`src/rtl/jtag_host_ctrl.sv`:
```
// jtag_host_ctrl: JTAG initiator driving TCK/TMS/TDI from a system-clock
// command interface. It tracks the target TAP (TLR or RTI), generates the
// navigation headers and trailers itself, and returns captured TDO as one
// response per command.
module jtag_host_ctrl #(
  parameter int unsigned CLK_DIV = 2,
  parameter int unsigned MAX_LEN = 64,
  localparam int unsigned LEN_W = $clog2(MAX_LEN + 1)
) (
  input  logic               clk_i,
  input  logic               ntrst_i,
  input  logic               cmd_valid_i,
  output logic               cmd_ready_o,
  input  logic [1:0]         cmd_op_i,
  input  logic [LEN_W-1:0]   cmd_len_i,
  input  logic [MAX_LEN-1:0] cmd_data_i,
  output logic               rsp_valid_o,
  input  logic               rsp_ready_i,
  output logic [MAX_LEN-1:0] rsp_data_o,
  output logic               rsp_err_o,
  output logic               tck_o,
  output logic               tms_o,
  output logic               tdi_o,
  input  logic               tdo_i
);

  // Bit index covers header (<=6) + payload (<2^LEN_W) + trailer (2).
  localparam int unsigned IDX_W = LEN_W + 2;
  localparam int unsigned DIV_W = (CLK_DIV > 1) ? $clog2(CLK_DIV) : 1;
  localparam int unsigned PRE_W = 6;

  localparam logic [1:0] OP_RESET = 2'b00;
  localparam logic [1:0] OP_IR    = 2'b01;
  localparam logic [1:0] OP_DR    = 2'b10;
  localparam logic [1:0] OP_IDLE  = 2'b11;

  typedef enum logic [2:0] {
    ST_IDLE,
    ST_PRE,
    ST_SHIFT,
    ST_POST,
    ST_RSP
  } state_t;

  state_t               r_state,     w_state_nxt;
  logic                 r_first,     w_first_nxt;
  logic [LEN_W-1:0]     r_len,       w_len_nxt;
  logic [MAX_LEN-1:0]   r_data,      w_data_nxt;
  logic [PRE_W-1:0]     r_pre_tms,   w_pre_tms_nxt;
  logic [2:0]           r_pre_cnt,   w_pre_cnt_nxt;
  logic                 r_idle,      w_idle_nxt;
  logic                 r_err,       w_err_nxt;
  logic [IDX_W-1:0]     r_total,     w_total_nxt;
  logic [IDX_W-1:0]     r_bit,       w_bit_nxt;
  logic [DIV_W-1:0]     r_div,       w_div_nxt;
  logic                 r_tck,       w_tck_nxt;
  logic                 r_tms,       w_tms_nxt;
  logic                 r_tdi,       w_tdi_nxt;
  logic [MAX_LEN-1:0]   r_cap,       w_cap_nxt;
  logic                 r_tlr,       w_tlr_nxt;
  logic                 r_cmd_ready, w_cmd_ready_nxt;
  logic                 r_rsp_valid, w_rsp_valid_nxt;
  logic [MAX_LEN-1:0]   r_rsp_data,  w_rsp_data_nxt;
  logic                 r_rsp_err,   w_rsp_err_nxt;

  // Command decode
  logic                 w_len_bad;
  logic [PRE_W-1:0]     w_dec_pre_tms;
  logic [2:0]           w_dec_pre_cnt;
  logic [LEN_W-1:0]     w_dec_len;
  logic [1:0]           w_dec_post_cnt;
  logic                 w_dec_idle;
  logic                 w_dec_err;
  logic [IDX_W-1:0]     w_dec_total;

  // Next-bit presentation
  logic [IDX_W-1:0]     w_pidx;
  logic [IDX_W-1:0]     w_pre_ext;
  logic [IDX_W-1:0]     w_len_ext;
  logic [IDX_W-1:0]     w_pj;
  logic [IDX_W-1:0]     w_cj;
  logic                 w_pre_bit;
  logic                 w_data_bit;
  logic                 w_p_tms;
  logic                 w_p_tdi;
  state_t               w_p_state;
  logic [MAX_LEN-1:0]   w_cap_set;
  logic                 w_div_end;
  logic                 w_last_bit;

  assign cmd_ready_o = r_cmd_ready;
  assign rsp_valid_o = r_rsp_valid;
  assign rsp_data_o  = r_rsp_data;
  assign rsp_err_o   = r_rsp_err;
  assign tck_o       = r_tck;
  assign tms_o       = r_tms;
  assign tdi_o       = r_tdi;

  assign w_len_bad   = (cmd_len_i == '0) || (cmd_len_i > LEN_W'(MAX_LEN));
  assign w_dec_total = IDX_W'(w_dec_pre_cnt) + IDX_W'(w_dec_len) + IDX_W'(w_dec_post_cnt);

  // Translate an incoming command into header bits, payload length and trailer length.
  always_comb begin
    w_dec_pre_tms  = '0;
    w_dec_pre_cnt  = '0;
    w_dec_len      = '0;
    w_dec_post_cnt = '0;
    w_dec_idle     = 1'b0;
    w_dec_err      = 1'b0;
    case (cmd_op_i)
      OP_RESET: begin
        // TMS 1,1,1,1,1,0 (LSB first)
        w_dec_pre_tms = 6'b011111;
        w_dec_pre_cnt = 3'd6;
      end
      OP_IR: begin
        if (w_len_bad) begin
          w_dec_err = 1'b1;
        end else begin
          // optional TLR->RTI 0, then 1,1,0,0
          w_dec_pre_tms  = r_tlr ? 6'b000110 : 6'b000011;
          w_dec_pre_cnt  = r_tlr ? 3'd5 : 3'd4;
          w_dec_len      = cmd_len_i;
          w_dec_post_cnt = 2'd2;
        end
      end
      OP_DR: begin
        if (w_len_bad) begin
          w_dec_err = 1'b1;
        end else begin
          // optional TLR->RTI 0, then 1,0,0
          w_dec_pre_tms  = r_tlr ? 6'b000010 : 6'b000001;
          w_dec_pre_cnt  = r_tlr ? 3'd4 : 3'd3;
          w_dec_len      = cmd_len_i;
          w_dec_post_cnt = 2'd2;
        end
      end
      OP_IDLE: begin
        // a zero-length idle produces no TCK at all, so no TLR prefix either
        w_dec_idle    = 1'b1;
        w_dec_len     = cmd_len_i;
        w_dec_pre_cnt = (r_tlr && (cmd_len_i != '0)) ? 3'd1 : 3'd0;
      end
      default: begin
        w_dec_idle = 1'b1;
      end
    endcase
  end

  assign w_pidx     = r_first ? '0 : (r_bit + IDX_W'(1));
  assign w_pre_ext  = IDX_W'(r_pre_cnt);
  assign w_len_ext  = IDX_W'(r_len);
  assign w_pj       = w_pidx - w_pre_ext;
  assign w_cj       = r_bit - w_pre_ext;
  assign w_pre_bit  = |(r_pre_tms & (PRE_W'(1) << w_pidx));
  assign w_data_bit = |(r_data & ({{(MAX_LEN-1){1'b0}}, 1'b1} << w_pj));
  assign w_cap_set  = r_cap | ({{(MAX_LEN-1){1'b0}}, tdo_i} << w_cj);
  assign w_div_end  = (r_div == DIV_W'(CLK_DIV - 1));
  assign w_last_bit = (r_bit == (r_total - IDX_W'(1)));

  // TMS/TDI and section for the bit about to be presented.
  always_comb begin
    w_p_state = ST_POST;
    w_p_tms   = 1'b0;
    w_p_tdi   = 1'b0;
    if (w_pidx < w_pre_ext) begin
      w_p_state = ST_PRE;
      w_p_tms   = w_pre_bit;
    end else if (w_pj < w_len_ext) begin
      w_p_state = ST_SHIFT;
      w_p_tms   = !r_idle && (w_pj == (w_len_ext - IDX_W'(1)));
      w_p_tdi   = !r_idle && w_data_bit;
    end else begin
      // trailer 1,0: Exit1 -> Update -> RTI
      w_p_tms   = (w_pj == w_len_ext);
    end
  end

  // Next-state and output logic.
  always_comb begin
    w_state_nxt     = r_state;
    w_first_nxt     = r_first;
    w_len_nxt       = r_len;
    w_data_nxt      = r_data;
    w_pre_tms_nxt   = r_pre_tms;
    w_pre_cnt_nxt   = r_pre_cnt;
    w_idle_nxt      = r_idle;
    w_err_nxt       = r_err;
    w_total_nxt     = r_total;
    w_bit_nxt       = r_bit;
    w_div_nxt       = r_div;
    w_tck_nxt       = r_tck;
    w_tms_nxt       = r_tms;
    w_tdi_nxt       = r_tdi;
    w_cap_nxt       = r_cap;
    w_tlr_nxt       = r_tlr;
    w_rsp_valid_nxt = r_rsp_valid;
    w_rsp_data_nxt  = r_rsp_data;
    w_rsp_err_nxt   = r_rsp_err;

    case (r_state)
      ST_IDLE: begin
        if (cmd_valid_i && r_cmd_ready) begin
          w_state_nxt   = ST_PRE;
          w_first_nxt   = 1'b1;
          w_len_nxt     = w_dec_len;
          w_data_nxt    = cmd_data_i;
          w_pre_tms_nxt = w_dec_pre_tms;
          w_pre_cnt_nxt = w_dec_pre_cnt;
          w_idle_nxt    = w_dec_idle;
          w_err_nxt     = w_dec_err;
          w_total_nxt   = w_dec_total;
          w_bit_nxt     = '0;
          w_div_nxt     = '0;
          w_cap_nxt     = '0;
        end
      end

      ST_PRE, ST_SHIFT, ST_POST: begin
        if (r_first) begin
          // launch edge: present bit 0, or answer at once when there is nothing to clock
          w_first_nxt = 1'b0;
          if (r_total == '0) begin
            w_state_nxt     = ST_RSP;
            w_rsp_valid_nxt = 1'b1;
            w_rsp_data_nxt  = r_cap;
            w_rsp_err_nxt   = r_err;
          end else begin
            w_state_nxt = w_p_state;
            w_bit_nxt   = w_pidx;
            w_tms_nxt   = w_p_tms;
            w_tdi_nxt   = w_p_tdi;
            w_div_nxt   = '0;
          end
        end else if (w_div_end) begin
          w_div_nxt = '0;
          if (!r_tck) begin
            // rising TCK: sample TDO as seen just before the target's edge
            w_tck_nxt = 1'b1;
            if ((r_state == ST_SHIFT) && !r_idle) begin
              w_cap_nxt = w_cap_set;
            end
          end else begin
            w_tck_nxt = 1'b0;
            if (w_last_bit) begin
              w_state_nxt     = ST_RSP;
              w_rsp_valid_nxt = 1'b1;
              w_rsp_data_nxt  = r_cap;
              w_rsp_err_nxt   = 1'b0;
              w_tlr_nxt       = 1'b0;
            end else begin
              w_state_nxt = w_p_state;
              w_bit_nxt   = w_pidx;
              w_tms_nxt   = w_p_tms;
              w_tdi_nxt   = w_p_tdi;
            end
          end
        end else begin
          w_div_nxt = r_div + DIV_W'(1);
        end
      end

      ST_RSP: begin
        if (rsp_ready_i) begin
          w_state_nxt     = ST_IDLE;
          w_rsp_valid_nxt = 1'b0;
        end
      end

      default: begin
        w_state_nxt = ST_IDLE;
      end
    endcase

    w_cmd_ready_nxt = (w_state_nxt == ST_IDLE);
  end

  // State and output registers.
  always_ff @(posedge clk_i or negedge ntrst_i) begin
    if (!ntrst_i) begin
      r_state     <= ST_IDLE;
      r_first     <= 1'b0;
      r_len       <= '0;
      r_data      <= '0;
      r_pre_tms   <= '0;
      r_pre_cnt   <= '0;
      r_idle      <= 1'b0;
      r_err       <= 1'b0;
      r_total     <= '0;
      r_bit       <= '0;
      r_div       <= '0;
      r_tck       <= 1'b0;
      r_tms       <= 1'b1;
      r_tdi       <= 1'b0;
      r_cap       <= '0;
      r_tlr       <= 1'b1;
      r_cmd_ready <= 1'b1;
      r_rsp_valid <= 1'b0;
      r_rsp_data  <= '0;
      r_rsp_err   <= 1'b0;
    end else begin
      r_state     <= w_state_nxt;
      r_first     <= w_first_nxt;
      r_len       <= w_len_nxt;
      r_data      <= w_data_nxt;
      r_pre_tms   <= w_pre_tms_nxt;
      r_pre_cnt   <= w_pre_cnt_nxt;
      r_idle      <= w_idle_nxt;
      r_err       <= w_err_nxt;
      r_total     <= w_total_nxt;
      r_bit       <= w_bit_nxt;
      r_div       <= w_div_nxt;
      r_tck       <= w_tck_nxt;
      r_tms       <= w_tms_nxt;
      r_tdi       <= w_tdi_nxt;
      r_cap       <= w_cap_nxt;
      r_tlr       <= w_tlr_nxt;
      r_cmd_ready <= w_cmd_ready_nxt;
      r_rsp_valid <= w_rsp_valid_nxt;
      r_rsp_data  <= w_rsp_data_nxt;
      r_rsp_err   <= w_rsp_err_nxt;
    end
  end

endmodule

```
`config.mk`:
```
export PLATFORM = ihp-sg13g2
export DESIGN_NAME = jtag_host_ctrl
export DESIGN_NICKNAME = d
export VERILOG_FILES = /design/src/rtl/jtag_host_ctrl.sv
export SDC_FILE = /design/constraint.sdc
export NUM_CORES = 1
export LEC_CHECK = 0
export ABC_AREA = 1
export BUFFER_PORTS_ARGS = -buffer_cell sg13g2_buf_4
export CORE_MARGIN = 20
export CORE_UTILIZATION = 40
export DETAILED_ROUTE_END_ITERATION = 7
export HOLD_SLACK_MARGIN = 0.1
export PLACE_DENSITY_LB_ADDON = 0.05
export SLEW_MARGIN = 30
export SYNTH_ARGS = -nofsm -noshare
export SYNTH_HDL_FRONTEND = slang
export SYNTH_SLANG_ARGS = --single-unit
```
`constraint.sdc`:
```
create_clock -name clk_i -period 1.9 [get_ports clk_i]
set_input_delay 0.19 -clock clk_i [delete_from_list [all_inputs] [get_ports clk_i]]
set_output_delay 0.19 -clock clk_i [all_outputs]
set_load 0.01 [all_outputs]
```
; After elaboration in Yosys (flattened, before gate mapping)
; Index checks and enable logic that the tools add are counted.
[word_totals]
word_cells = 176
register_bits = 240
[op_classes]
order_cmp = 3
n_eq_ne = 25
reduce_logical = 32
shift = 3
bitwise = 4
add_sub_neg = 8
mux = 81
[op_table]
columns = op, count
row1 = $mux W64, 10
row2 = $pmux W64 S2, 1
row3 = $and A64 B64 Y64, 1
row4 = $or A64 B64 Y64, 1
row5 = $reduce_or A64 Y1, 1
row6 = $shl A1 B9 Y64, 1
row7 = $shl A1 B9 Y64 const A, 1
row8 = $mux W9, 7
row9 = $mux W1, 37
row10 = $mux W3, 12
row11 = $eq A9 B9 Y1, 2
row12 = $ne A3 B3 Y1 const B, 6
row13 = $pmux W9 S2, 1
row14 = $reduce_and A6 Y1, 3
row15 = $sub A9 B3 Y9, 2
row16 = $ne A2 B2 Y1 const B, 8
row17 = $pmux W5 S3, 1
row18 = $reduce_and A5 Y1, 3
row19 = $pmux W7 S2, 1
row20 = $pmux W3 S4, 1
row21 = $mux W2, 5
row22 = $reduce_bool A2 Y1, 5
row23 = $add A8 B2 Y9, 1
row24 = $add A9 B1 Y9 const B, 1
row25 = 33 further kinds, 44

; Depth between registers and ports, before layout
; Gate-level depths: netlist of run 1.
[logic_depth]
word_depth = 13
ltp_mapped = 23
depth_no_buf = 22

; Worst setup path before layout of run 1
; No wires, ideal clock.
[synth_timing]
path_type = register -> register
start = register r_bit[0]
end = register r_tdi, in the netlist tdi_o
path_stages_with_launch = 19
setup_time_ns = 0.117
n_path_buf = 1
t_required_ns = 1.783
setup_slack_ns = -0.080
arrival_time_ns = 1.864
path_cell_list = dfrbpq_1 > buf_16 > nand2_2 > nor3_2 > nand3_1 > nor2_2 > nand2_2 > xnor2_1 > nand2_2 > nor2b_2 > nand4_1 > nor3_2 > nand3_1 > and2_1 > nand2b_1 > nor2_1 > nand3_1 > nand3_1 > nand2_1
[synth_between]
elab_chain_len = 13
word_cells_on_any_way = 19
[synth_lines]
columns = item, line_no
row1 = start: declaration, 54  ; logic [IDX_W-1:0] r_bit, w_bit_nxt;
row2 = start signal: assignment, 311  ; r_bit <= w_bit_nxt;
row3 = $add A9 B1 Y9, 150  ; assign w_pidx = r_first ? '0 : (r_bit + IDX_W'(1));
row4 = $mux W9, 150
row5 = $sub A9 B3 Y9, 153  ; assign w_pj = w_pidx - w_pre_ext;
row6 = $shl A1 B9 Y64, 156  ; assign w_data_bit = |(r_data & ({{(MAX_LEN-1){1'b0}}, 1'b1} << w_pj));
row7 = $and A64 B64 Y64, 156
row8 = $reduce_or A64 Y1, 156
row9 = $logic_and A1 B1 Y1, 172  ; w_p_tdi = !r_idle && w_data_bit;
row10 = $mux W1, 169  ; end else if (w_pj < w_len_ext) begin
row11 = $mux W1, 166  ; if (w_pidx < w_pre_ext) begin
row12 = $mux W1, 245  ; if (w_last_bit) begin
row13 = $mux W1, 237  ; if (!r_tck) begin
row14 = $mux W1, 235  ; end else if (w_div_end) begin
row15 = $mux W1, 220  ; if (r_first) begin
row16 = end signal: assignment, 315  ; r_tdi <= w_tdi_nxt;
row17 = end: declaration, 58  ; logic r_tdi, w_tdi_nxt;
; Several ways; a longest one is shown, not always the timed one. The select of a mux whose other input is x is not followed.
; A chain may end at the register's enable or synchronous reset.

; Worst setup path in the final report of run 1
[layout_timing]
start = register r_bit[1]
end = register r_tdi, in the netlist tdi_o
; The elaborated chain is that of the path after synthesis.

==> results of run 1 <==
[logic make-up (layout without fill, tap and decap cells)]
group | Yosys count | count (layout) | share of synthesized area (%)
buf+inv | 199 | 785 | 6.56
xor+xnor | 36 | 36 | 2.47
compound gates | 207 | 207 | 9.02
flops | 236 | 236 | 54.7
mux | 61 | 61 | 5.23
simple gates | 560 | 560 | 22.1
[power by group through the flow]
stage | Sequential [mW] | Clock (mW) | Combinational [mW]
finish | 9.10 | 4.25 | 6.55
global route | 9.24 | 4.49 | 7.17
CTS | 9.12 | 4.31 | 6.17
detailed placement | 9.15 | 0 | 5.08
global placement | 9.15 | 0 | 5.07
floorplan | 8.93 | 0 | 3.00
[worst max path at each step]
stage / slack [ps] / depth (start not counted) / endpoint / start
detailed placement: -210 / 22 / tdi_o / r_bit[1]
floorplan: -80 / 18 / tdi_o / r_bit[0]
finish: -140 / 20 / tdi_o / r_bit[1]
global route: -340 / 20 / tdi_o / r_bit[1]
CTS: -160 / 19 / tdi_o / r_bit[1]
global placement: -200 / 20 / tdi_o / r_bit[1]
[routing by layer]
layer   vias to the layer above  wire [um]  GRT usage (%)
Metal5                        -         14              0
Metal4                        2       1630          0.148
Metal3                      195      21000           13.7
Metal2                     4628      25600           21.4
Metal1                     5619          -              -
[cell usage in the layout, fill, tap and decap left out, types with 67 or more instances in the layout]
cell type,synthesis,routed
nand3_1,97,97
dlygate4sd3_1,0,67
dfrbpq_1,236,231
a21oi_1,100,81
nand2_2,6,92
nand2_1,241,155
buf_1,38,279
inv_1,135,132
buf_4,12,157
o21ai_1,98,98
[through the flow]
step	setup TNS, ps	std cells
floorplan	-80.5	1299
global route	-19500	1885
CTS	-2970	1868
finish	-2480	1885
detailed placement	-7800	1699
global placement	-5090	1699
[flip-flops by register name, indices dropped and copies added (netlist names), 2 cells and up]
name        count
r_total         8
rsp_data_o     64
r_len           7
r_pre_tms       4
r_bit           9
r_data         64
r_state         3
r_pre_cnt       2
r_cap          64
[worst max-delay path, cell delays in order (launching register included)]
cell,delay (ps)
dfrbpq_2,200
nand2_2,70
nor3_2,100
nand3_1,150
nor2_2,110
buf_1,90
inv_1,30
nand3_1,50
nand3_1,130
nand2_2,100
nand4_1,130
buf_4,120
nor3_2,190
nand3_1,120
nand2_1,60
nor2_1,40
nand2_1,40
nor2_1,30
nand3_1,40
nand3_1,80
nand2_1,40
[final cells by class]
| class | instances | share of cell area [%] |
|---|---|---|
| clock buffer | 41 | 5.46 |
| clock inverter | 1 | 0.0357 |
| inverter | 138 | 2.50 |
| multi-input combinational | 864 | 29.5 |
| sequential | 236 | 38.0 |
| timing repair buffer | 605 | 24.6 |
[repair_timing]
item                                    CTS  global route
resized for setup                       130           155
hold buffers                             69             0
setup buffers                            60            32
hold endpoints to repair                 68             0
pin swaps                                45            65
endpoints found under the setup margin  117           151
==> impl_metrics.csv, run 1 <==
group,metric,value,unit
placed_design,dpl_cell_area,25300,um2
floorplan,die_w,270,um
timing,rsz0062_at_grt,"true",
clocking,cts_tree,"built",
timing,period_needed,2040,ps
critical_path,required,2080,ps
worst_hold_path,hp-start,"cmd_valid_i",
timing,slew_headroom,89.5,%
worst_hold_path,holdPathStages,3,
timing,whs,139,ps
worst_hold_path,whs_endpoint,"r_first",
yosys,synth_top_flop_cell,"dfrbpq_1",
critical_path,reg2reg_to,"tdi_o",
final_layout,drive_gt1_share,27.2,%
placed_design,dpl.hpwl,37100,um
floorplan,io_pins,148,
status,status,"finished with violations",
clocking,h-tree-depth,3,
floorplan,core_area,52000,um2
timing,timing.final.ws_setup,-144,ps
yosys,syn_area,21100,um2
critical_path,timing_worst_setup_path_type,"reg -> reg",
power,vdd_ir_drop_max,16.7,mV
power,p_comb_share,32.9,%
route,routed_wl,48200,um
timing,finalMaxSlewViolations,0,
yosys,synth_most_common_cell,"nand2_1",
global_route,grt_pass1_wl,73900,um
yosys,synthCells,1299,
power,report.power.total,19.9,mW
route,wire_per_inst,25.6,um
yosys,ys_seq_elements,236,
timing,period_share,108,%
placed_design,portBuffers,147,
final_layout,diodes,0,
status,violations,"setup timing",
yosys,synthTopCellsByArea,"dfrbpq_1 (55%), nand2_1 (8.3%), mux2_1 (5.2%), a21oi_1 (4.3%), o21ai_1 (4.2%)",
yosys,syn_nets,1377,
global_route,grt_pass1_vias,10900,
critical_path,regToRegStartpoint,"r_bit[1]",
yosys,syn-mean-instance-area,16.3,um2
floorplan,die_area,72900,um2
clocking,clk_pin_slew_worst_paths,30,ps
final_layout,area_growth,44.2,%
power,seqPwrFrac,45.7,%
timing,worst_clock_skew,14.2,ps
global_route,antenna_found_initial,0,
timing,finalSetupViolations,76,
route,drc_errors,0,
run,drv_cap,0,
route,dr_total_vias,10400,
final_layout,regArea,11600,um2
timing,hold_violations,0,
placed_design,place_ws,-206,ps
yosys,synth.top_cell.area_share,54.7,%
power,power.leakage,1590,nW
final_layout,fin_util,58.6,%
critical_path,crit_fanout,6,
floorplan,die_h,270,um
critical_path,reg2reg_depth,20,
global_route,grtUsageTotal,8.61,%
global_route,grt_max_degree,9,
route,vias_per_cell,5.54,
critical_path,reg2reg_setup_slack,-140,ps
power,p_clk_share,21.4,%
timing,drv_fanout,0,
route,firstDrtPassIters,4,
critical_path,cp.arrival,2220,ps
final_layout,design_area,30500,um2
floorplan,initial_core_util,40.6,%
timing,worstMarginPinSlew,263,ps
worst_hold_path,hp-class,"in -> reg",
yosys,yosysUniqueCellTypes,31,
clocking,numCtsBuffers,39,
clocking,clockBufferDepth,3,
critical_path,startpoint_type,"flip-flop",
critical_path,cp-end-kind,"flip-flop",
power,p_int,14.7,mW
yosys,synth.yosys.seq_area_share,54.7,%
clocking,clock_sinks,236,
final_layout,multi_input_area,8980,um2
power,switchingPower,5.20,mW
yosys,yosys-top-cells-count,"nand2_1 (241), dfrbpq_1 (236), inv_1 (135), a21oi_1 (100), o21ai_1 (98)",
clocking,cts_root_buffer,"buf_8",
power,pwr_density_cell,653,nW/um2
final_layout,fillers,2738,
power,swShare,26.2,%
timing,clock.fmax,489,MHz
floorplan,taps,0,
clocking,clk_latency,300,ps
yosys,netlist.top_cell.by_area,"dfrbpq_1",
placed_design,gp_congestion,0.526,
yosys,yosysWarnings,1,
global_route,grt_remaining_overflow,0,
route,antenna_left,0,
floorplan,rows,60,
route,drt_iter0_markers,429,
final_layout,layout.nets,1962,
No activity file was read; power rests on OpenSTA's default activity.
==> run 2: changes to the inputs <==
- PLACE_DENSITY_LB_ADDON: 0.05 -> 0.1
==> run 2 against run 1 <==
Compared with the run above: the run still ends with setup timing unresolved; combinational power up 4.1%; die area unchanged; largest cell class unchanged; sequential power about the same; clock power about the same; first-iteration DRC count down 6.3%; hold slack worse by 15 ps; largest power group unchanged; setup slack worse by 31 ps.
==> impl_metrics.csv, run 2 (synthesis gave the netlist of run 1 again) <==
group,metric,value,unit
status,status,"finished with violations",
status,violations,"setup timing",
critical_path,max_stage_delay,200,ps
placed_design,dpl.hpwl,36400,um
floorplan,die_h,270,um
clocking,numCtsBuffers,39,
critical_path,cp-end-kind,"flip-flop",
final_layout,area_growth,44.7,%
critical_path,timing_worst_setup_path_type,"reg -> reg",
final_layout,diodes,0,
critical_path,crit_slowest_cell,"dfrbpq_2",
route,drt_iter0_markers,402,
final_layout,layout.cells.non_filler,1909,
clocking,clock_sinks,236,
critical_path,crit_chain,"nand2_2 > buf_1 > nand2_2 > nand3_1 > nand2_1 > nand2_2 > buf_1 > xnor2_1 > buf_1 > buf_1 > nor3_2 > nand3_1 > nand2_1 > nor2b_1 > nand2_1 > nor2_1 > nand3_1 > nand3_1 > nand2_1",
floorplan,die_area,72900,um2
power,pwr_density_cell,659,nW/um2
route,antenna_left,0,
power,report.power.total,20.2,mW
global_route,grt_remaining_overflow,0,
timing,rsz0062_at_grt,"true",
route,vias_per_cell,5.57,
critical_path,cp.arrival,2260,ps
timing,finalMaxSlewViolations,0,
final_layout,final_cell_mix,"buf_1 (301), dfrbpq_1 (233), nand2_1 (188)",
clocking,clk_pin_slew_worst_paths,30,ps
timing,period_share,109,%
clocking,h-tree-depth,3,
global_route,grt_pass1_vias,10900,
global_route,grt_max_degree,9,
route,wire_per_inst,25.5,um
timing,finalSetupViolations,141,
global_route,grtUsageTotal,8.61,%
run,drv_cap,0,
clocking,cts_root_buffer,"buf_8",
floorplan,initial_core_util,40.6,%
power,power.leakage,1600,nW
global_route,antenna_found_initial,0,
route,firstDrtPassIters,4,
critical_path,crit_fanout,6,
critical_path,startpoint_type,"flip-flop",
power,vdd_ir_drop_max,26.8,mV
route,drc_errors,0,
floorplan,io_pins,148,
timing,hold_violations,0,
floorplan,taps,0,
placed_design,gp_congestion,0.518,
final_layout,drive_gt1_share,25.0,%
timing,period_needed,2080,ps
critical_path,required,2080,ps
final_layout,layout_commonest_cell,"buf_1",
floorplan,core_area,52000,um2
timing,worst_clock_skew,12.0,ps
clocking,clk_latency,300,ps
timing,clock.fmax,482,MHz
floorplan,die_w,270,um
timing,timing.final.ws_setup,-175,ps
floorplan,rows,60,
placed_design,portBuffers,147,
timing,slew_headroom,88.1,%
timing,worstMarginPinSlew,297,ps
route,routed_wl,48600,um
final_layout,layout.nets,1986,
timing,drv_fanout,0,
placed_design,dp_cells,1699,
final_layout,fin_util,58.8,%
route,dr_total_vias,10600,
clocking,cts_tree,"built",
worst_hold_path,hp-class,"in -> reg",
clocking,clockBufferDepth,3,
global_route,grt_pass1_wl,74000,um
-- run 2: area by class of cell --
cell class / instances / area, um2
inverters: 138 / 773
multi-input cells: 864 / 8840
clock buffers: 41 / 1660
fillers: 2693 / 21400
clock inverters: 1 / 10.9
repair buffers: 629 / 7740
flip-flops and latches: 236 / 11600
-- run 2: path summary, 6_finish.rpt --
path / start / end / slack, ps / cells after the start
max in group asynchronous: ntrst_i / rsp_data_o[40] / 1130 / 4
worst max-delay path: r_bit[0] / tdi_o / -180 / 19
worst min register to register: rsp_data_o[11] / rsp_data_o[11] / 290 / 2
min in group asynchronous: ntrst_i / r_data[2] / 140 / 1
worst min-delay path: cmd_len_i[5] / r_len[5] / 120 / 3
worst max register to register: r_bit[0] / tdi_o / -180 / 19
-- run 2: power by group --
part | internal (mW) | switching [mW] | total (mW)
clock | 2.79 | 1.45 | 4.24
combinational | 3.59 | 3.23 | 6.82
sequential | 8.50 | 0.595 | 9.09
total | 14.9 | 5.27 | 20.2
-- run 2: metrics by stage --
| stage | area (um2) | setup TNS [ps] | worst slack (ps) | hold slack, ps |
|---|---|---|---|---|
| floorplan | 21200 | -80.5 | -80.5 | 268 |
| global placement | 25400 | -8140 | -213 | 281 |
| detailed placement | 25400 | -12640 | -214 | 282 |
| CTS | 30200 | -3910 | -162 | 102 |
| global route | 30600 | -32060 | -388 | 100 |
| finish | 30600 | -11620 | -175 | 124 |
-- run 2: layer usage --
metal | GRT usage (%) | vias to the layer above | routed length [um]
Metal5 | 0 | - | 0
Metal4 | 0.379 | 2 | 1460
Metal3 | 13.4 | 202 | 20400
Metal2 | 21.6 | 4742 | 26700
Metal1 | - | 5683 | -
-- run 2: worst max-delay path: cells and delay by family, from the launching register on --
family	cells	cell delay [ps]
simple gates	14	1090
buf+inv	4	530
flops	1	200
xor+xnor	1	120
-- run 2: timing repair --
item                                   CTS  global route
hold buffers                            69             0
setup buffers                           95            20
pin swaps                               49            52
resized for setup                      181            62
setup endpoints to repair              137           146
endpoints found under the hold margin   68             0
==> run 3: changes to the inputs <==
- CAP_MARGIN: unset -> 20
- clock period: 1.9 -> 1.7 ns (I/O delays scaled with it)
==> run 3 against run 2 <==
Compared with the run above: the run still ends with setup timing unresolved; clock skew grew 1.6 ps; register-to-register slack lost 300 ps; final cell count grew 0.10%; via count grew 0.24%; critical endpoint is now r_cap[53]; largest cell class unchanged.
==> impl_metrics.csv, run 3 (synthesis gave the netlist of run 1 again) <==
group,metric,value,unit
worst_hold_path,hp-start,"cmd_valid_i",
critical_path,reg2reg_depth,23,
final_layout,diodes,0,
timing,rsz0062_at_grt,"true",
floorplan,die_area,72900,um2
clocking,cts_root_buffer,"buf_8",
placed_design,portBuffers,147,
critical_path,startpoint_type,"flip-flop",
final_layout,design_area,31300,um2
timing,finalSetupViolations,145,
final_layout,layout_commonest_cell,"buf_1",
final_layout,area_growth,47.9,%
global_route,antenna_found_initial,0,
timing,hold_violations,0,
timing,timing.final.ws_setup,-475,ps
floorplan,core_area,52000,um2
critical_path,cp.arrival,2340,ps
final_layout,fillers,2666,
critical_path,regToRegStartpoint,"r_bit[1]",
route,wl_metal3,20900,um
timing,period_share,128,%
critical_path,crit_fanout,5,
route,firstDrtPassIters,4,
final_layout,multi_input_area,9130,um2
route,metal4WireLength,1070,um
placed_design,dpl.hpwl,37300,um
timing,slew_headroom,88.0,%
global_route,grt_max_degree,9,
timing,clock.fmax,460,MHz
route,drt_iter0_markers,450,
final_layout,final_cell_mix,"buf_1 (301), dfrbpq_1 (233), buf_4 (160)",
global_route,grtUsageTotal,8.69,%
route,vias_per_cell,5.58,
global_route,grt_pass1_vias,11000,
timing,worst_clock_skew,13.5,ps
floorplan,die_w,270,um
timing,period_needed,2180,ps
final_layout,layout.nets,1988,
critical_path,timing_worst_setup_path_type,"reg -> reg",
final_layout,regArea,11600,um2
status,status,"finished with violations",
floorplan,rows,60,
floorplan,initial_core_util,40.6,%
timing,finalMaxSlewViolations,0,
worst_hold_path,holdPathStages,3,
power,pwr_density_cell,727,nW/um2
route,wl_metal2,26800,um
run,drv_cap,0,
worst_hold_path,whs_endpoint,"r_first",
timing,drv_fanout,0,
placed_design,gp_congestion,0.531,
clocking,clk_latency,300,ps
floorplan,io_pins,148,
clocking,numCtsBuffers,39,
timing,worstMarginPinSlew,300,ps
worst_hold_path,hp-class,"in -> reg",
route,drc_errors,0,
power,power.leakage,1570,nW
route,antenna_left,0,
clocking,clk_pin_slew_worst_paths,30,ps
global_route,grt_remaining_overflow,0,
clocking,clock_sinks,236,
power,vdd_ir_drop_max,29.5,mV
route,wire_per_inst,25.5,um
timing,whs,136,ps
status,violations,"setup timing",
clocking,cts_tree,"built",
route,dr_total_vias,10700,
critical_path,reg2reg_setup_slack,-480,ps
placed_design,dpl_cell_area,25700,um2
critical_path,required,1860,ps
critical_path,cp-end-kind,"flip-flop",
final_layout,drive_gt1_share,29.0,%
global_route,grt_pass1_wl,75000,um
clocking,clockBufferDepth,3,
floorplan,die_h,270,um
critical_path,reg2reg_to,"r_cap[53]",
floorplan,taps,0,
clocking,h-tree-depth,3,
route,routed_wl,48800,um
## run 3: cell count changes in the layout (fill, tap and decap cells not counted), sizes merged
cell,change
buf,+5
dlygate4sd3,-3
## run 3: worst max-delay path, stage by stage (launching register included)
cell and delay [ps]:
dfrbpq_2 190, buf_8 90, buf_8 70, buf_8 70, buf_8 70, buf_16 70, xor2_1 110, buf_1 110
inv_2 40, a21oi_2 80, nand2_2 60, nand2_2 40, nand3_1 110, nor2_2 90, nand2_2 60, nand2_2 40
nand2_2 60, nor2_2 60, nand2b_1 70, nand2b_2 160, buf_8 110, nor3_2 140, nand2_1 80, a21oi_1 70
## run 3: layout make-up
class	instances	area share, %
clock buffers	41	5.32
clock inverters	1	0.0348
inverters	138	2.49
multi-input cells	864	29.2
flip-flops and latches	236	37.0
repair buffers	631	26.0
## run 3: metal layers
metal   global-route usage (%)  share of wire [%]  vias up
Metal1                       -                  -     5689
Metal5                       0                  0        -
Metal3                    13.4                 43      169
Metal4                       0                2.2        0
Metal2                    22.3                 55     4796
## run 3: how the worst max path moves through the flow
stage / depth (start not counted) / start / slack, ps / end
5_1_grt: 21 / r_bit[0] / -600 / tdi_o
3_3_place_gp: 21 / r_bit[1] / -450 / tdi_o
6_report: 23 / r_bit[1] / -480 / r_cap[53]
2_1_floorplan: 18 / r_bit[0] / -250 / tdi_o
3_5_place_dp: 20 / r_bit[0] / -470 / tdi_o
4_1_cts: 17 / r_bit[1] / -370 / rsp_data_o[60]
## run 3: power breakdown
group	internal, mW	switching [mW]
Combinational	4.16	3.66
Clock	3.12	1.66
Sequential	9.50	0.644
Total	16.8	5.97
## run 3: what timing repair did
action	4_1_cts	5_1_grt
setup buffers	91	43
gates cloned	0	0
pin swaps	60	78
resized for setup	218	106
hold buffers	66	0
endpoints found under the setup margin	145	149
hold endpoints to repair	68	0
## run 3: per-stage QoR
step           cells  total power [mW]  worst slack, ps  util [%]  TNS [ps]
2_1_floorplan   1299              13.5             -255         -      -925
3_3_place_gp    1727              15.9             -451      49.4    -34170
3_5_place_dp    1727              16.0             -475      49.4    -39840
4_1_cts         1896              22.4             -374      58.8    -40290
5_1_grt         1911              23.8             -599      60.1    -62770
6_report        1911              22.8             -475      60.1    -42250
